$ cat src/rtl/jtag_read_arbiter.sv
// Arbitrates two source FIFOs into framed words shifted out on TDO: start 1, tag, data LSB first, stop 0.
// Define JTAG_READ_ARB_FIXED_PRIORITY_EN for fixed priority (source 0 wins); default is round-robin.
module jtag_read_arbiter #(
    parameter int DATA_WIDTH = 8
) (
    input  logic                  TCK,
    input  logic                  nTRST,
    input  logic                  dr_shift,
    input  logic                  select,
    input  logic                  empty0,
    input  logic                  empty1,
    input  logic [DATA_WIDTH-1:0] rdata0,
    input  logic [DATA_WIDTH-1:0] rdata1,
    output logic                  rinc0,
    output logic                  rinc1,
    output logic                  TDO,
    output logic                  busy,
    output logic                  grant
);
    localparam int FRAME_BITS = DATA_WIDTH + 3;
    localparam int CNT_W      = $clog2(FRAME_BITS);
    localparam logic [CNT_W-1:0] LAST_CNT = CNT_W'(FRAME_BITS - 1);

    typedef enum logic [1:0] {IDLE, LOAD, SHIFT} state_t;

    state_t                state, state_nxt;
    logic [FRAME_BITS-1:0] sreg;
    logic [CNT_W-1:0]      cnt;
    logic                  shift_en;
    logic                  last_bit;
    logic                  take;
    logic                  winner;

    assign shift_en = dr_shift & select;
    assign last_bit = (cnt == LAST_CNT);
    assign TDO      = sreg[0];
    assign busy     = (state != IDLE);

`ifdef JTAG_READ_ARB_FIXED_PRIORITY_EN
    // Only consulted when at least one source has data.
    assign winner = empty0;
`else
    logic last_grant;

    always_comb begin
        if (!empty0 && !empty1) winner = ~last_grant;
        else                    winner = empty0;
    end

    always_ff @(posedge TCK or negedge nTRST) begin
        if (!nTRST)    last_grant <= 1'b1;
        else if (take) last_grant <= winner;
    end
`endif

    always_ff @(posedge TCK or negedge nTRST) begin
        if (!nTRST) state <= IDLE;
        else        state <= state_nxt;
    end

    always_comb begin
        state_nxt = state;
        take      = 1'b0;
        rinc0     = 1'b0;
        rinc1     = 1'b0;
        case (state)
            IDLE: begin
                if (!empty0 || !empty1) begin
                    take      = 1'b1;
                    state_nxt = LOAD;
                end
            end
            LOAD: state_nxt = SHIFT;
            SHIFT: begin
                if (shift_en && last_bit) begin
                    state_nxt = IDLE;
                    rinc0     = ~grant;
                    rinc1     = grant;
                end
            end
            default: state_nxt = IDLE;
        endcase
    end

    // The word is captured in LOAD, so later FIFO activity cannot disturb the frame in flight.
    always_ff @(posedge TCK or negedge nTRST) begin
        if (!nTRST) begin
            grant <= 1'b0;
            sreg  <= '0;
            cnt   <= '0;
        end else begin
            if (take) grant <= winner;
            case (state)
                LOAD: begin
                    sreg <= {1'b0, (grant ? rdata1 : rdata0), grant, 1'b1};
                    cnt  <= '0;
                end
                SHIFT: begin
                    if (shift_en) begin
                        sreg <= {1'b0, sreg[FRAME_BITS-1:1]};
                        cnt  <= last_bit ? '0 : cnt + 1'b1;
                    end
                end
                default: ;
            endcase
        end
    end

endmodule

$ cat config.mk
export PLATFORM = asap7
export DESIGN_NAME = jtag_read_arbiter
export DESIGN_NICKNAME = d
export VERILOG_FILES = /design/src/rtl/jtag_read_arbiter.sv
export SDC_FILE = /design/constraint.sdc
export NUM_CORES = 1
export LEC_CHECK = 0
export ABC_CLOCK_PERIOD_IN_PS = 190
export BUFFER_PORTS_ARGS = -buffer_cell BUFx2_ASAP7_75t_R
export CORE_MARGIN = 1.5
export CORE_UTILIZATION = 26
export CORNER = BC
export DETAILED_ROUTE_END_ITERATION = 6
export GPL_TIMING_DRIVEN = 0
export HOLD_SLACK_MARGIN = 2.0
export PLACE_DENSITY_LB_ADDON = 0.15
export RECOVER_POWER = 100
export REMOVE_ABC_BUFFERS = 1
export SYNTH_ARGS = -nofsm -noshare
export SYNTH_HDL_FRONTEND = slang
export SYNTH_SLANG_ARGS = --single-unit
$ cat constraint.sdc
# times in ps, capacitances in fF
create_clock -name TCK -period 190 [get_ports TCK]
set_input_delay 0 -clock TCK [delete_from_list [all_inputs] [get_ports TCK]]
set_output_delay 0 -clock TCK [all_outputs]
set_load 2 [all_outputs]
## Yosys cells after proc, flatten, opt, wreduce, memory -nomap -nowiden

Index checks and enable logic that the tools add are counted.
Widths: inputs -> output; s select.

| storage, ports and cells | value |
|---|---|
| register bits | 19 |
| output and inout port bits | 5 |

| operators by class | value |
|---|---|
| $add $sub $neg | 1 |
| equal/unequal tests | 6 |
| muxes and demuxes | 16 |
| bitwise gates (word level) | 3 |
| reduce and logical (&&, ||, !) cells | 10 |

Operators with widths:

| kind | count |
|---|---|
| $pmux 11 s2 | 1 |
| $mux 11 | 1 |
| $mux 4 | 2 |
| $mux 8 | 1 |
| $pmux 4 s2 | 1 |
| $mux 1 | 7 |
| $ne 2x2->1 const B | 3 |
| $pmux 2 s3 | 1 |
| $add 4x1->4 const B | 1 |
| $eq 4x4->1 const B | 1 |
| $mux 2 | 2 |
| $reduce_and 2->1 | 2 |
| $reduce_bool 2->1 | 2 |
| $eq 2x1->1 const B | 1 |
| $eq 2x2->1 const B | 1 |
| $logic_and 1x1->1 | 2 |
| $logic_not 1->1 | 2 |
| $logic_not 2->1 | 1 |
| $not 1->1 | 2 |
| $and 1x1->1 | 1 |
| $logic_or 1x1->1 | 1 |

## Logic depth before layout (Yosys ltp)

Gate-level depths: netlist (run 1).

| depth | value |
|---|---|
| depth after elaboration | 4 |
| gate-level depth with buffers | 6 |

## Worst setup path after synthesis (run 1)

Ideal clock, no wire load.

| timing path | value |
|---|---|
| path type | reg-to-reg |
| from | register state[1] |
| to | register sreg[2] |
| library setup time | 15.3 ps |
| arrival time | 151.4 ps |
| data required time | 174.7 ps |
| path slack | 23.3 ps |
| cell stages (with the launch flop) | 6 |
| buffers on the path | 1 |
| period minus slack after synthesis | 166.7 ps |
| cells stage by stage | DFFASRHQNx1 > INVx1 > BUFx2 > AOI221x1 > AO221x1 > OAI21x1 |

| on the way | value |
|---|---|
| cells in the longest elaborated chain, start to end | 3 |
| elaborated cells on any way between the ends | 6 |

RTL lines:

| element | line | text |
|---|---|---|
| from (decl) | 26 | `state_t state, state_nxt;` |
| from (signal assigned) | 58 | `else state <= state_nxt;` |
| $eq 2x2->1 or $eq 2x1->1 (tied branches) | 93 | `case (state)` |
| $ne 2x2->1 (no source line) or $reduce_bool 2->1 (tied branches) | n/a |  |
| $reduce_and 2->1 (no source line) | n/a |  |
| to (signal assigned) | 95 | `sreg <= {1'b0, (grant ? rdata1 : rdata0), grant, 1'b1};` |
| to (signal assigned) | 100 | `sreg <= {1'b0, sreg[FRAME_BITS-1:1]};` |
| to (decl) | 27 | `logic [FRAME_BITS-1:0] sreg;` |

Several ways; a longest one is shown, not always the timed one.
A chain may end at the register's enable or synchronous reset.

## Final worst setup path (run 1)

| timing path | value |
|---|---|
| from | register cnt[0] |
| to | output port rinc1 |

| on the way | value |
|---|---|
| cells in the longest elaborated chain, start to end | 4 |

RTL lines:

| element | line | text |
|---|---|---|
| from (decl) | 28 | `logic [CNT_W-1:0] cnt;` |
| from (signal assigned) | 101 | `cnt <= last_bit ? '0 : cnt + 1'b1;` |
| $eq 4x4->1 | 35 | `assign last_bit = (cnt == LAST_CNT);` |
| $logic_and 1x1->1 | 75 | `if (shift_en && last_bit) begin` |
| $mux 1 | 75 |  |
| $mux 1 | 66 | `case (state)` |
| to (decl) | 15 | `output logic rinc1,` |

Every way passes these cells.

==> summary.txt, run 1 <==
Run status
  • Status: finished clean

STA
  • RSZ-0062 raised after global routing: no
  • Final Cycle Share: between 90% and 100%
  • Final count of negative-setup-slack endpoints: 0
  • Fmax: 5530 MHz
  • Slew Viols, Final: 0
  • Min Tclk post-route: 181 ps
  • Max-slew headroom: between 70% and 80%
  • Final Hold Fails: 0
  • Setup WS post-layout: between 9 and 10 ps
  • Setup Skew: 2.29 ps
  • Worst slew pin tran: 72.6 ps

Detailed routing
  • Drt pass-1 iters: 3
  • DR WL/cell: 1.60 µm
  • Final WL: roughly 400 µm
  • Post-route ant nets: 0
  • DRT iter0 DRCs: 27
  • Vias per cell: between 5 and 6
  • Via Count: 1478
  • Drc violations: 0

Synth
  • Top FF cell, synth: DFFASRHQNx1
  • Most instantiated cells after synthesis: 18 x DFFASRHQNx1, 10 x AND2x2, 10 x INVx1
  • Simple-gate share of the synthesized area: 20.4%
  • Adder-Cell Fraction of Synth Area: 0%
  • Compound-Gate Fraction of Synth Area: approximately 31%
  • Mapped Cells: 110
  • Share of the yosys chip area belonging to registers: between 40% and 50%
  • YS warnings: 1
  • Most area-hungry cell type in the Yosys netlist: DFFASRHQNx1
  • Synthesis-stage register bit count: 18
  • XOR/XNOR share of the synthesized area: 0%
  • Synth top area cells: DFFASRHQNx1 42%, AOI221x1 8.7%, AO221x1 7.1%
  • Mapped cell area: between 15 and 20 µm²
  • Synth Area per Inst: between 0.1 and 0.15 µm²
  • Post-synthesis async set-or-reset flop share: 100%
  • Area share of the largest cell type after synthesis: 41.6%
  • Most frequent cell after synthesis: DFFASRHQNx1
  • Largest family of logic cells by synthesized area: compound AO/OA/AOI/OAI gates
  • Synth cell types: 27

Layout
  • Util after Layout: 40.3%
  • Number of diodes: 0
  • Fill cells: 331
  • Fin nets: 219
  • Layout overhead on the synthesized area: 46.4%
  • Post-Layout Cell Count: around 250
  • Multi-input combinational cell area: ~8.5 µm²
  • Cell area after layout: 24.0 µm²
  • Share of layout cells above drive strength 1: 48.7%
  • Storage element area: ~6.8 µm²

Power
  • Total power: 907 µW
  • LEAKAGE: 11.3 nW
  • Pwr Density: 37800 nW/µm²
  • Max IR drop VDD: 6.80 mV

Floorplanning
  • Row count: 28
  • I/O pin total: 27
  • Die Span Y: 10.9 µm
  • Area of the die: 120 µm²
  • Area of the core: between 50 and 60 µm²
  • DIE WIDTH: 10.9 µm
  • Starting Density: 27.5%

Worst setup path
  • Crit. End Element: primary output
  • Worst EP arrival: between 150 and 200 ps
  • CP dominant cell by count: INVx1
  • Worst path cell trace: INVx1 -> OR4x1 -> OR3x1 -> INVx1 -> BUFx2
  • Slowest stage delay, CP: ~46 ps
  • Critical path launch point type: register
  • Critical path's slowest cell: DFFASRHQNx1
  • Critical Path RT: 190 ps
  • Crit path buf inv count: 3
  • Crit-path max FO: 6
  • Cell family with most CP delay: simple AND/OR/NAND/NOR gates
  • Crit Path Category: reg -> out

Min path
  • Type of the most critical hold path: in -> async

Global routing
  • First-pass GRT wire length: 648 µm
  • Largest net degree at the start of global routing: 19
  • Vias in the first global route: 1379
  • Overflow after GRT: 0
  • GRT Resource Usage Total: 4.06%

Clocking
  • CTS buffer count: 3
  • H-tree Lvls: 1
  • Clk sinks: 18
  • Clock tree buffer depth: 2
  • Worst skew pair latency: 33 ps
  • CTS tree: built
  • CTS clock-pin slew for the worst setup and hold paths: 22 ps
  • Root buffer cell: BUFx2

Flow run
  • Total of max-cap violations: 0

Placed design
  • PortBufs: 26
  • Dpl hpwl: 275 µm
  • Placer Congestion: 0.500
  • Dpl ws: -30.9 ps
  • Dpl cell area: approximately 20 µm²
  • Placed Cells: around 200
## layout by cell type, fill, tap and decap left out, drive strengths merged, types with 4 or more instances in the layout
| cell | Yosys | final |
|---|---|---|
| DFFASRHQN | 18 | 18 |
| AO21 | 4 | 4 |
| AO221 | 8 | 8 |
| OAI21 | 8 | 8 |
| OR3 | 4 | 4 |
| AND2 | 10 | 10 |
| INV | 11 | 11 |
| AOI221 | 7 | 7 |
| TIEHI | 1 | 18 |
| BUF | 7 | 75 |
| AND4 | 5 | 5 |
| NAND2 | 5 | 5 |
| AND3 | 7 | 7 |
## cells by family after synthesis
family,count (synthesis)
other cells,1
buf+inv,18
compound gates,37
simple gates,36
flops,18
## final cells by class
| class | count | share of cell area, % |
|---|---|---|
| inverter | 11 | 2.31 |
| tie | 18 | 3.28 |
| timing repair buffer | 72 | 23.1 |
| tap | 56 | 6.80 |
| clock buffer | 3 | 0.911 |
| multi-input combinational | 73 | 35.2 |
| sequential | 18 | 28.4 |
## state kept, by name, summed over array words and instances (netlist names)
register / cells
cnt: 4
last_grant: 1
grant: 1
state: 2
sreg: 10
## power by group
part           switching [mW]  leakage (nW)  internal (mW)
clock                  0.0434         0.130         0.0216
sequential             0.0556          2.02          0.224
combinational           0.288          9.13          0.275
## worst min-delay path, stage by stage
cell and delay [ps]:
BUFx2 10, BUFx2 12, BUFx2 12, BUFx2 31
## layer usage
layer	wire (µm)	share of wire, %	GRT usage [%]
M5	10	2.5	1.06
M7	0	0	0
M4	32	8.0	1.42
M2	167	42	9.22
M3	191	48	7.96
M6	0	0	0
## per-stage QoR
step / hold slack (ps) / TNS, ps
2_1_floorplan: -25.8 / -8.82
3_3_place_gp: 9.57 / -266
3_5_place_dp: 9.17 / -289
4_1_cts: 5.40 / 0
5_1_grt: 5.66 / 0
6_report: 5.35 / 0
## path summary, 6_finish.rpt
check | startpoint | endpoint | slack (ps) | depth (start not counted)
setup / recovery | cnt[0] | rinc1 | 9 | 5
hold / removal | nTRST | sreg[0] | 5 | 4
setup reg to reg | grant | sreg[4] | 15 | 5
hold reg to reg | sreg[5] | sreg[5] | 38 | 1
max in group asynchronous | nTRST | last_grant | 150 | 4
min in group TCK | empty0 | grant | 7 | 4
## repair_timing
item                       4_1_cts  5_1_grt
setup buffers                    9        6
setup endpoints to repair       17       10
hold endpoints to repair        31        0
hold buffers                    31        0
pin swaps                        0        1
resized for setup                3        1
(Power assumes the default switching activity.)
==> run 2, diff against run 1 <==
REMOVE_ABC_BUFFERS = not set   (was 1)
==> run 2 against run 1 <==
Routed wire length rose by 2.7%. Clock power up 45%. Final cell count grew 0.40%. Maximum frequency down 2.1%. Clock-buffer cell count increased by 1. Largest power group unchanged. First-iteration DRC count decreased by 56%. Via count rose by 0.81%. Die area did not move.
==> summary.txt, run 2 (same netlist as run 1, synthesis figures left out) <==
Run status
  • Status: finished clean (unchanged)

Power
  • Total power: 904 µW (was 907 µW)
  • Max IR drop VDD: 7.17 mV (was 6.80 mV)
  • LEAKAGE: 10.9 nW (was 11.3 nW)
  • Pwr Density: 37800 nW/µm² (about the same)

Clocking
  • Root buffer cell: BUFx2 (unchanged)
  • Clock tree buffer depth: 2 (unchanged)
  • Worst skew pair latency: 34 ps (was 33 ps)
  • H-tree Lvls: 1 (unchanged)
  • CTS clock-pin slew for the worst setup and hold paths: 25 ps (was 22 ps)
  • CTS buffer count: 3 (unchanged)
  • Clk sinks: 18 (unchanged)
  • CTS tree: built (unchanged)

Worst setup path
  • Slowest stage delay, CP: 46 ps (about the same)
  • Worst EP arrival: 206 ps (was 181 ps)
  • Crit. End Element: register (was primary output)
  • Critical path launch point type: register (unchanged)
  • Worst path cell trace: INVx1 -> BUFx2 -> AOI221x1 -> BUFx2 -> AO221x1 -> OAI21x1 (was INVx1 -> OR4x1 -> OR3x1 -> INVx1 -> BUFx2)
  • Critical Path RT: 212 ps (was 190 ps)
  • CP dominant cell by count: BUFx2 (was INVx1)
  • Critical path's slowest cell: DFFASRHQNx1 (unchanged)
  • Crit-path max FO: 10 (was 6)
  • Crit Path Category: reg -> reg (was reg -> out)

Global routing
  • Overflow after GRT: 0 (unchanged)
  • Largest net degree at the start of global routing: 19 (unchanged)
  • First-pass GRT wire length: 662 µm (was 648 µm)
  • Vias in the first global route: 1421 (was 1379)
  • GRT Resource Usage Total: 4.25% (was 4.06%)

STA
  • Setup WS post-layout: 5.23 ps (was 9.11 ps)
  • Final Hold Fails: 0 (unchanged)
  • Final Cycle Share: 97.2% (was 95.2%)
  • Setup Skew: 2.18 ps (was 2.29 ps)
  • Fmax: 5410 MHz (was 5530 MHz)
  • Slew Viols, Final: 0 (unchanged)
  • RSZ-0062 raised after global routing: no (unchanged)
  • Sum Neg Setup Slack: 0 ps (unchanged)
  • Worst slew pin tran: 70.4 ps (was 72.6 ps)
  • Final count of negative-setup-slack endpoints: 0 (unchanged)
  • Min Tclk post-route: 185 ps (was 181 ps)
  • Max-slew headroom: 78.0% (was 77.3%)

Floorplanning
  • Starting Density: 27.5% (unchanged)
  • Row count: 28 (unchanged)
  • Die Span Y: 10.9 µm (unchanged)
  • Area of the die: 120 µm² (unchanged)
  • Area of the core: 59.6 µm² (unchanged)
  • DIE WIDTH: 10.9 µm (unchanged)
  • I/O pin total: 27 (unchanged)

Detailed routing
  • DRT iter0 DRCs: 12 (was 27)
  • Via Count: 1490 (was 1478)
  • Post-route ant nets: 0 (unchanged)
  • Drc violations: 0 (unchanged)
  • Drt pass-1 iters: 3 (unchanged)
  • Vias per cell: 5.91 (was 5.89)
  • Final WL: 412 µm (was 401 µm)
  • M4 WL: 33 µm (was 32 µm)
  • Wire length on M3: 201 µm (was 191 µm)
  • Wire length on M2: 149 µm (was 167 µm)
  • DR WL/cell: 1.63 µm (was 1.60 µm)

Layout
  • Largest regs: sreg x10, cnt x4, state x2 (unchanged)
  • Util after Layout: 40.1% (was 40.3%)
  • Largest register FFs: 10 (unchanged)
  • Share of layout cells above drive strength 1: 47.4% (was 48.7%)
  • Number of diodes: 0 (unchanged)
  • Cell area after layout: 23.9 µm² (was 24.0 µm²)
  • Most flop-heavy register: sreg (unchanged)
  • Fin nets: 219 (unchanged)
  • Fill cells: 312 (was 331)
  • Layout overhead on the synthesized area: 45.7% (was 46.4%)
  • Most frequent cells in the layout: 72 x BUFx2, 18 x DFFASRHQNx1, 18 x TIEHIx1 (was 63 x BUFx2, 18 x DFFASRHQNx1, 18 x TIEHIx1)
  • Most common cell after layout, fill and taps aside: BUFx2 (unchanged)

Placed design
  • PortBufs: 26 (unchanged)
  • Dpl ws: 7.85 ps (was -30.9 ps)
  • Dpl hpwl: 292 µm (was 275 µm)
  • Dpl cell area: 20.7 µm² (was 20.1 µm²)
  • Placer Congestion: 0.506 (was 0.500)

Flow run
  • Total of max-cap violations: 0 (unchanged)

Min path
  • Type of the most critical hold path: in -> async (unchanged)
run 2: final cells by class:
class	instances	area [µm²]	area share, %
multi-input combinational	73	8.38	35.1
buffer	7	0.598	2.50
inverter	11	0.525	2.20
sequential	18	6.82	28.6
clock buffer	4	0.394	1.65
tie	18	0.787	3.29
tap	56	1.63	6.83
timing repair buffer	65	4.75	19.9
run 2: critical path, delay by kind of cell, from the launching register on:
family                 cells  cell delay, ps
AOI/OAI and AO/OA          3              52
DFF                        1              46
buffers and inverters      3              71
run 2: worst paths after layout:
path                           from         end  slack [ps]  depth (start not counted)
setup / recovery           state[1]     sreg[5]           5                          6
hold / removal                nTRST    state[1]           4                          4
setup reg to reg           state[1]     sreg[5]           5                          6
hold reg to reg             sreg[2]     sreg[2]          38                          1
max in group asynchronous     nTRST  last_grant         154                          4
min in group TCK             empty0       grant           5                          4
run 2: power breakdown:
| part | switching [mW] | internal [mW] | leakage, nW | total [mW] |
|---|---|---|---|---|
| combinational | 0.289 | 0.249 | 8.61 | 0.538 |
| sequential | 0.0474 | 0.224 | 2.02 | 0.271 |
| clock | 0.0493 | 0.0451 | 0.283 | 0.0944 |
| total | 0.386 | 0.518 | 10.9 | 0.904 |
run 2: per-stage QoR:
stage	hold slack (ps)	instances
2_1_floorplan	-25.8	127
3_5_place_dp	9.59	209
5_1_grt	3.70	252
4_1_cts	3.76	252
6_report	3.73	252
3_3_place_gp	9.73	209
run 2: metal layers:
layer | GRT usage (%) | share of wire, % | vias up
M1 | - | - | 566
M2 | 8.60 | 36 | 819
M3 | 8.72 | 49 | 82
M4 | 1.22 | 8.0 | 23
M5 | 2.08 | 6.6 | 0
M6 | 0 | 0 | 0
M7 | 0 | 0 | -
run 2: what timing repair did:
| item | CTS | global route |
|---|---|---|
| endpoints found under the setup margin | 2 | 1 |
| setup buffers | 3 | 0 |
| gates resized for setup | 0 | 0 |
| hold buffers | 36 | 0 |
| hold endpoints to repair | 31 | 0 |
| pin swaps | 0 | 1 |
==> run 3, diff against run 2 <==
GPL_TIMING_DRIVEN = not set   (was 0)
==> run 3 against run 2 <==
Core utilization up 0.20 points. Sequential power increased by 2%. First-iteration DRC count grew 75%. Maximum frequency rose by 1.5%. Combinational power is 4% lower. Critical path depth fell by 1. Sequential share of layout area decreased by 0.14 points. Critical endpoint is now rinc1. Largest cell class unchanged.
==> summary.txt, run 3 (same netlist as run 1, synthesis figures left out) <==
Detailed routing
  • Uppermost layer routed: M5 (unchanged)
  • Vias per cell: 5.73 (was 5.91)
  • DRT iter0 DRCs: 21 (was 12)
  • Drc violations: 0 (unchanged)
  • Post-route ant nets: 0 (unchanged)
  • Wire length on M2: 141 µm (was 149 µm)
  • Final WL: 381 µm (was 412 µm)
  • DR WL/cell: 1.51 µm (was 1.63 µm)
  • Wire length on M3: 185 µm (was 201 µm)
  • Drt pass-1 iters: 4 (was 3)
  • Via Count: 1449 (was 1490)
  • M4 WL: 29 µm (was 33 µm)

Min path
  • Type of the most critical hold path: in -> async (unchanged)

STA
  • Max-slew headroom: 78.6% (was 78.0%)
  • Worst slew pin tran: 68.5 ps (was 70.4 ps)
  • Fmax: 5500 MHz (was 5410 MHz)
  • Final Hold Fails: 0 (unchanged)
  • Setup Skew: 2.79 ps (was 2.18 ps)
  • Final Cycle Share: 95.8% (was 97.2%)
  • Sum Neg Setup Slack: 0 ps (unchanged)
  • RSZ-0062 raised after global routing: no (unchanged)
  • Worst hold margin: 4.39 ps (was 3.73 ps)
  • Slew Viols, Final: 0 (unchanged)
  • Final count of negative-setup-slack endpoints: 0 (unchanged)
  • Min Tclk post-route: 182 ps (was 185 ps)

Clocking
  • CTS buffer count: 3 (unchanged)
  • CTS tree: built (unchanged)
  • Clk sinks: 18 (unchanged)
  • CTS clock-pin slew for the worst setup and hold paths: 25 ps (about the same)
  • Root buffer cell: BUFx2 (unchanged)
  • Post_cts resized: 0 (unchanged)
  • Worst skew pair latency: 34 ps (about the same)
  • H-tree Lvls: 1 (unchanged)
  • Clock tree buffer depth: 2 (unchanged)

Global routing
  • Vias in the first global route: 1328 (was 1421)
  • Overflow after GRT: 0 (unchanged)
  • Largest net degree at the start of global routing: 19 (unchanged)
  • GRT Resource Usage Total: 3.91% (was 4.25%)
  • First-pass GRT wire length: 611 µm (was 662 µm)

Floorplanning
  • I/O pin total: 27 (unchanged)
  • Area of the core: 59.6 µm² (unchanged)
  • DIE WIDTH: 10.9 µm (unchanged)
  • Starting Density: 27.5% (unchanged)
  • Row count: 28 (unchanged)
  • Area of the die: 120 µm² (unchanged)
  • Die Span Y: 10.9 µm (unchanged)

Power
  • Pwr Density: 36900 nW/µm² (was 37800 nW/µm²)
  • Total power: 886 µW (was 904 µW)
  • LEAKAGE: 11.3 nW (was 10.9 nW)
  • Max IR drop VDD: 6.44 mV (was 7.17 mV)

Layout
  • Fill cells: 334 (was 312)
  • Most common cell after layout, fill and taps aside: BUFx2 (unchanged)
  • Largest register FFs: 10 (unchanged)
  • Most frequent cells in the layout: 70 x BUFx2, 18 x DFFASRHQNx1, 18 x TIEHIx1 (was 72 x BUFx2, 18 x DFFASRHQNx1, 18 x TIEHIx1)
  • Number of diodes: 0 (unchanged)
  • Post-Layout Cell Count: 253 (was 252)
  • Most flop-heavy register: sreg (unchanged)
  • Storage element area: 6.82 µm² (unchanged)
  • Largest regs: sreg x10, cnt x4, state x2 (unchanged)
  • Layout overhead on the synthesized area: 46.4% (was 45.7%)
  • Util after Layout: 40.3% (was 40.1%)
  • Multi-input combinational cell area: 8.38 µm² (unchanged)
  • Fin nets: 220 (was 219)
  • Share of layout cells above drive strength 1: 47.7% (was 47.4%)

Worst setup path
  • Worst path cell trace: INVx1 -> OR4x1 -> OR3x1 -> INVx1 -> BUFx2 (was INVx1 -> BUFx2 -> AOI221x1 -> BUFx2 -> AO221x1 -> OAI21x1)
  • Critical path launch point type: register (unchanged)
  • Crit-path max FO: 5 (was 10)
  • Crit. End Element: primary output (was register)
  • Critical Path RT: 190 ps (was 212 ps)
  • Worst EP arrival: 182 ps (was 206 ps)
  • Crit Path Category: reg -> out (was reg -> reg)
  • Critical path's slowest cell: DFFASRHQNx1 (unchanged)
  • CP dominant cell by count: INVx1 (was BUFx2)
  • Slowest stage delay, CP: 50 ps (was 46 ps)

Placed design
  • PortBufs: 26 (unchanged)
  • Placed Cells: 208 (was 209)
  • Placer Congestion: 0.507 (was 0.506)
  • Dpl hpwl: 284 µm (was 292 µm)

Flow run
  • Total of max-cap violations: 0 (unchanged)

Run status
  • Status: finished clean (unchanged)
run 3: changes by cell type in the layout (fill, tap and decap cells not counted):
cell   change
BUFx2      -2
BUFx3      +3
run 3: metrics by stage:
| step | setup slack, ps | area (µm²) |
|---|---|---|
| after floorplan | 23.3 | 17.1 |
| after global placement | 28.3 | 20.6 |
| after detailed placement | 27.2 | 20.6 |
| after CTS | 4.31 | 23.7 |
| after global routing | 1.93 | 24.0 |
| final | 8.05 | 24.0 |
run 3: final cells by class:
type | count | share of cell area (%)
Multi-Input combinational cell | 73 | 34.9
Clock buffer | 4 | 1.64
Sequential cell | 18 | 28.4
Timing Repair Buffer | 73 | 22.8
Tie cell | 18 | 3.28
Tap cell | 56 | 6.80
Inverter | 11 | 2.19
run 3: worst max-delay path: cells and delay by family (launching register included):
| family | cells | cell delay, ps |
|---|---|---|
| buffers and inverters | 3 | 36 |
| and+or+nand+nor | 2 | 61 |
| DFF | 1 | 50 |
run 3: path summary, 6_finish.rpt:
check	startpoint	to	slack [ps]	cells after the start
min in group TCK	empty0	grant	6	4
min reg2reg	sreg[2]	sreg[2]	38	1
min	nTRST	cnt[3]	4	4
max reg2reg	state[1]	sreg[9]	8	7
max	cnt[2]	rinc1	8	5
max in group asynchronous	nTRST	last_grant	153	4
run 3: what timing repair did:
item                                   in CTS  in global routing
pin swaps                                   0                  1
hold buffers                               36                  0
endpoints found under the hold margin      31                  0
setup endpoints to repair                   2                  1
setup buffers                               1                  4
run 3: power by group:
group          leakage [nW]  switching (mW)  internal, mW
Combinational          8.95           0.274         0.245
Clock                 0.283          0.0465        0.0451
Sequential             2.02          0.0523         0.224
run 3: per-layer routing:
| metal | global-route usage [%] | vias up |
|---|---|---|
| M3 | 7.30 | 63 |
| M4 | 1.69 | 22 |
| M6 | 0 | 0 |
| M5 | 1.94 | 0 |
| M7 | 0 | - |
| M1 | - | 568 |
| M2 | 8.24 | 796 |
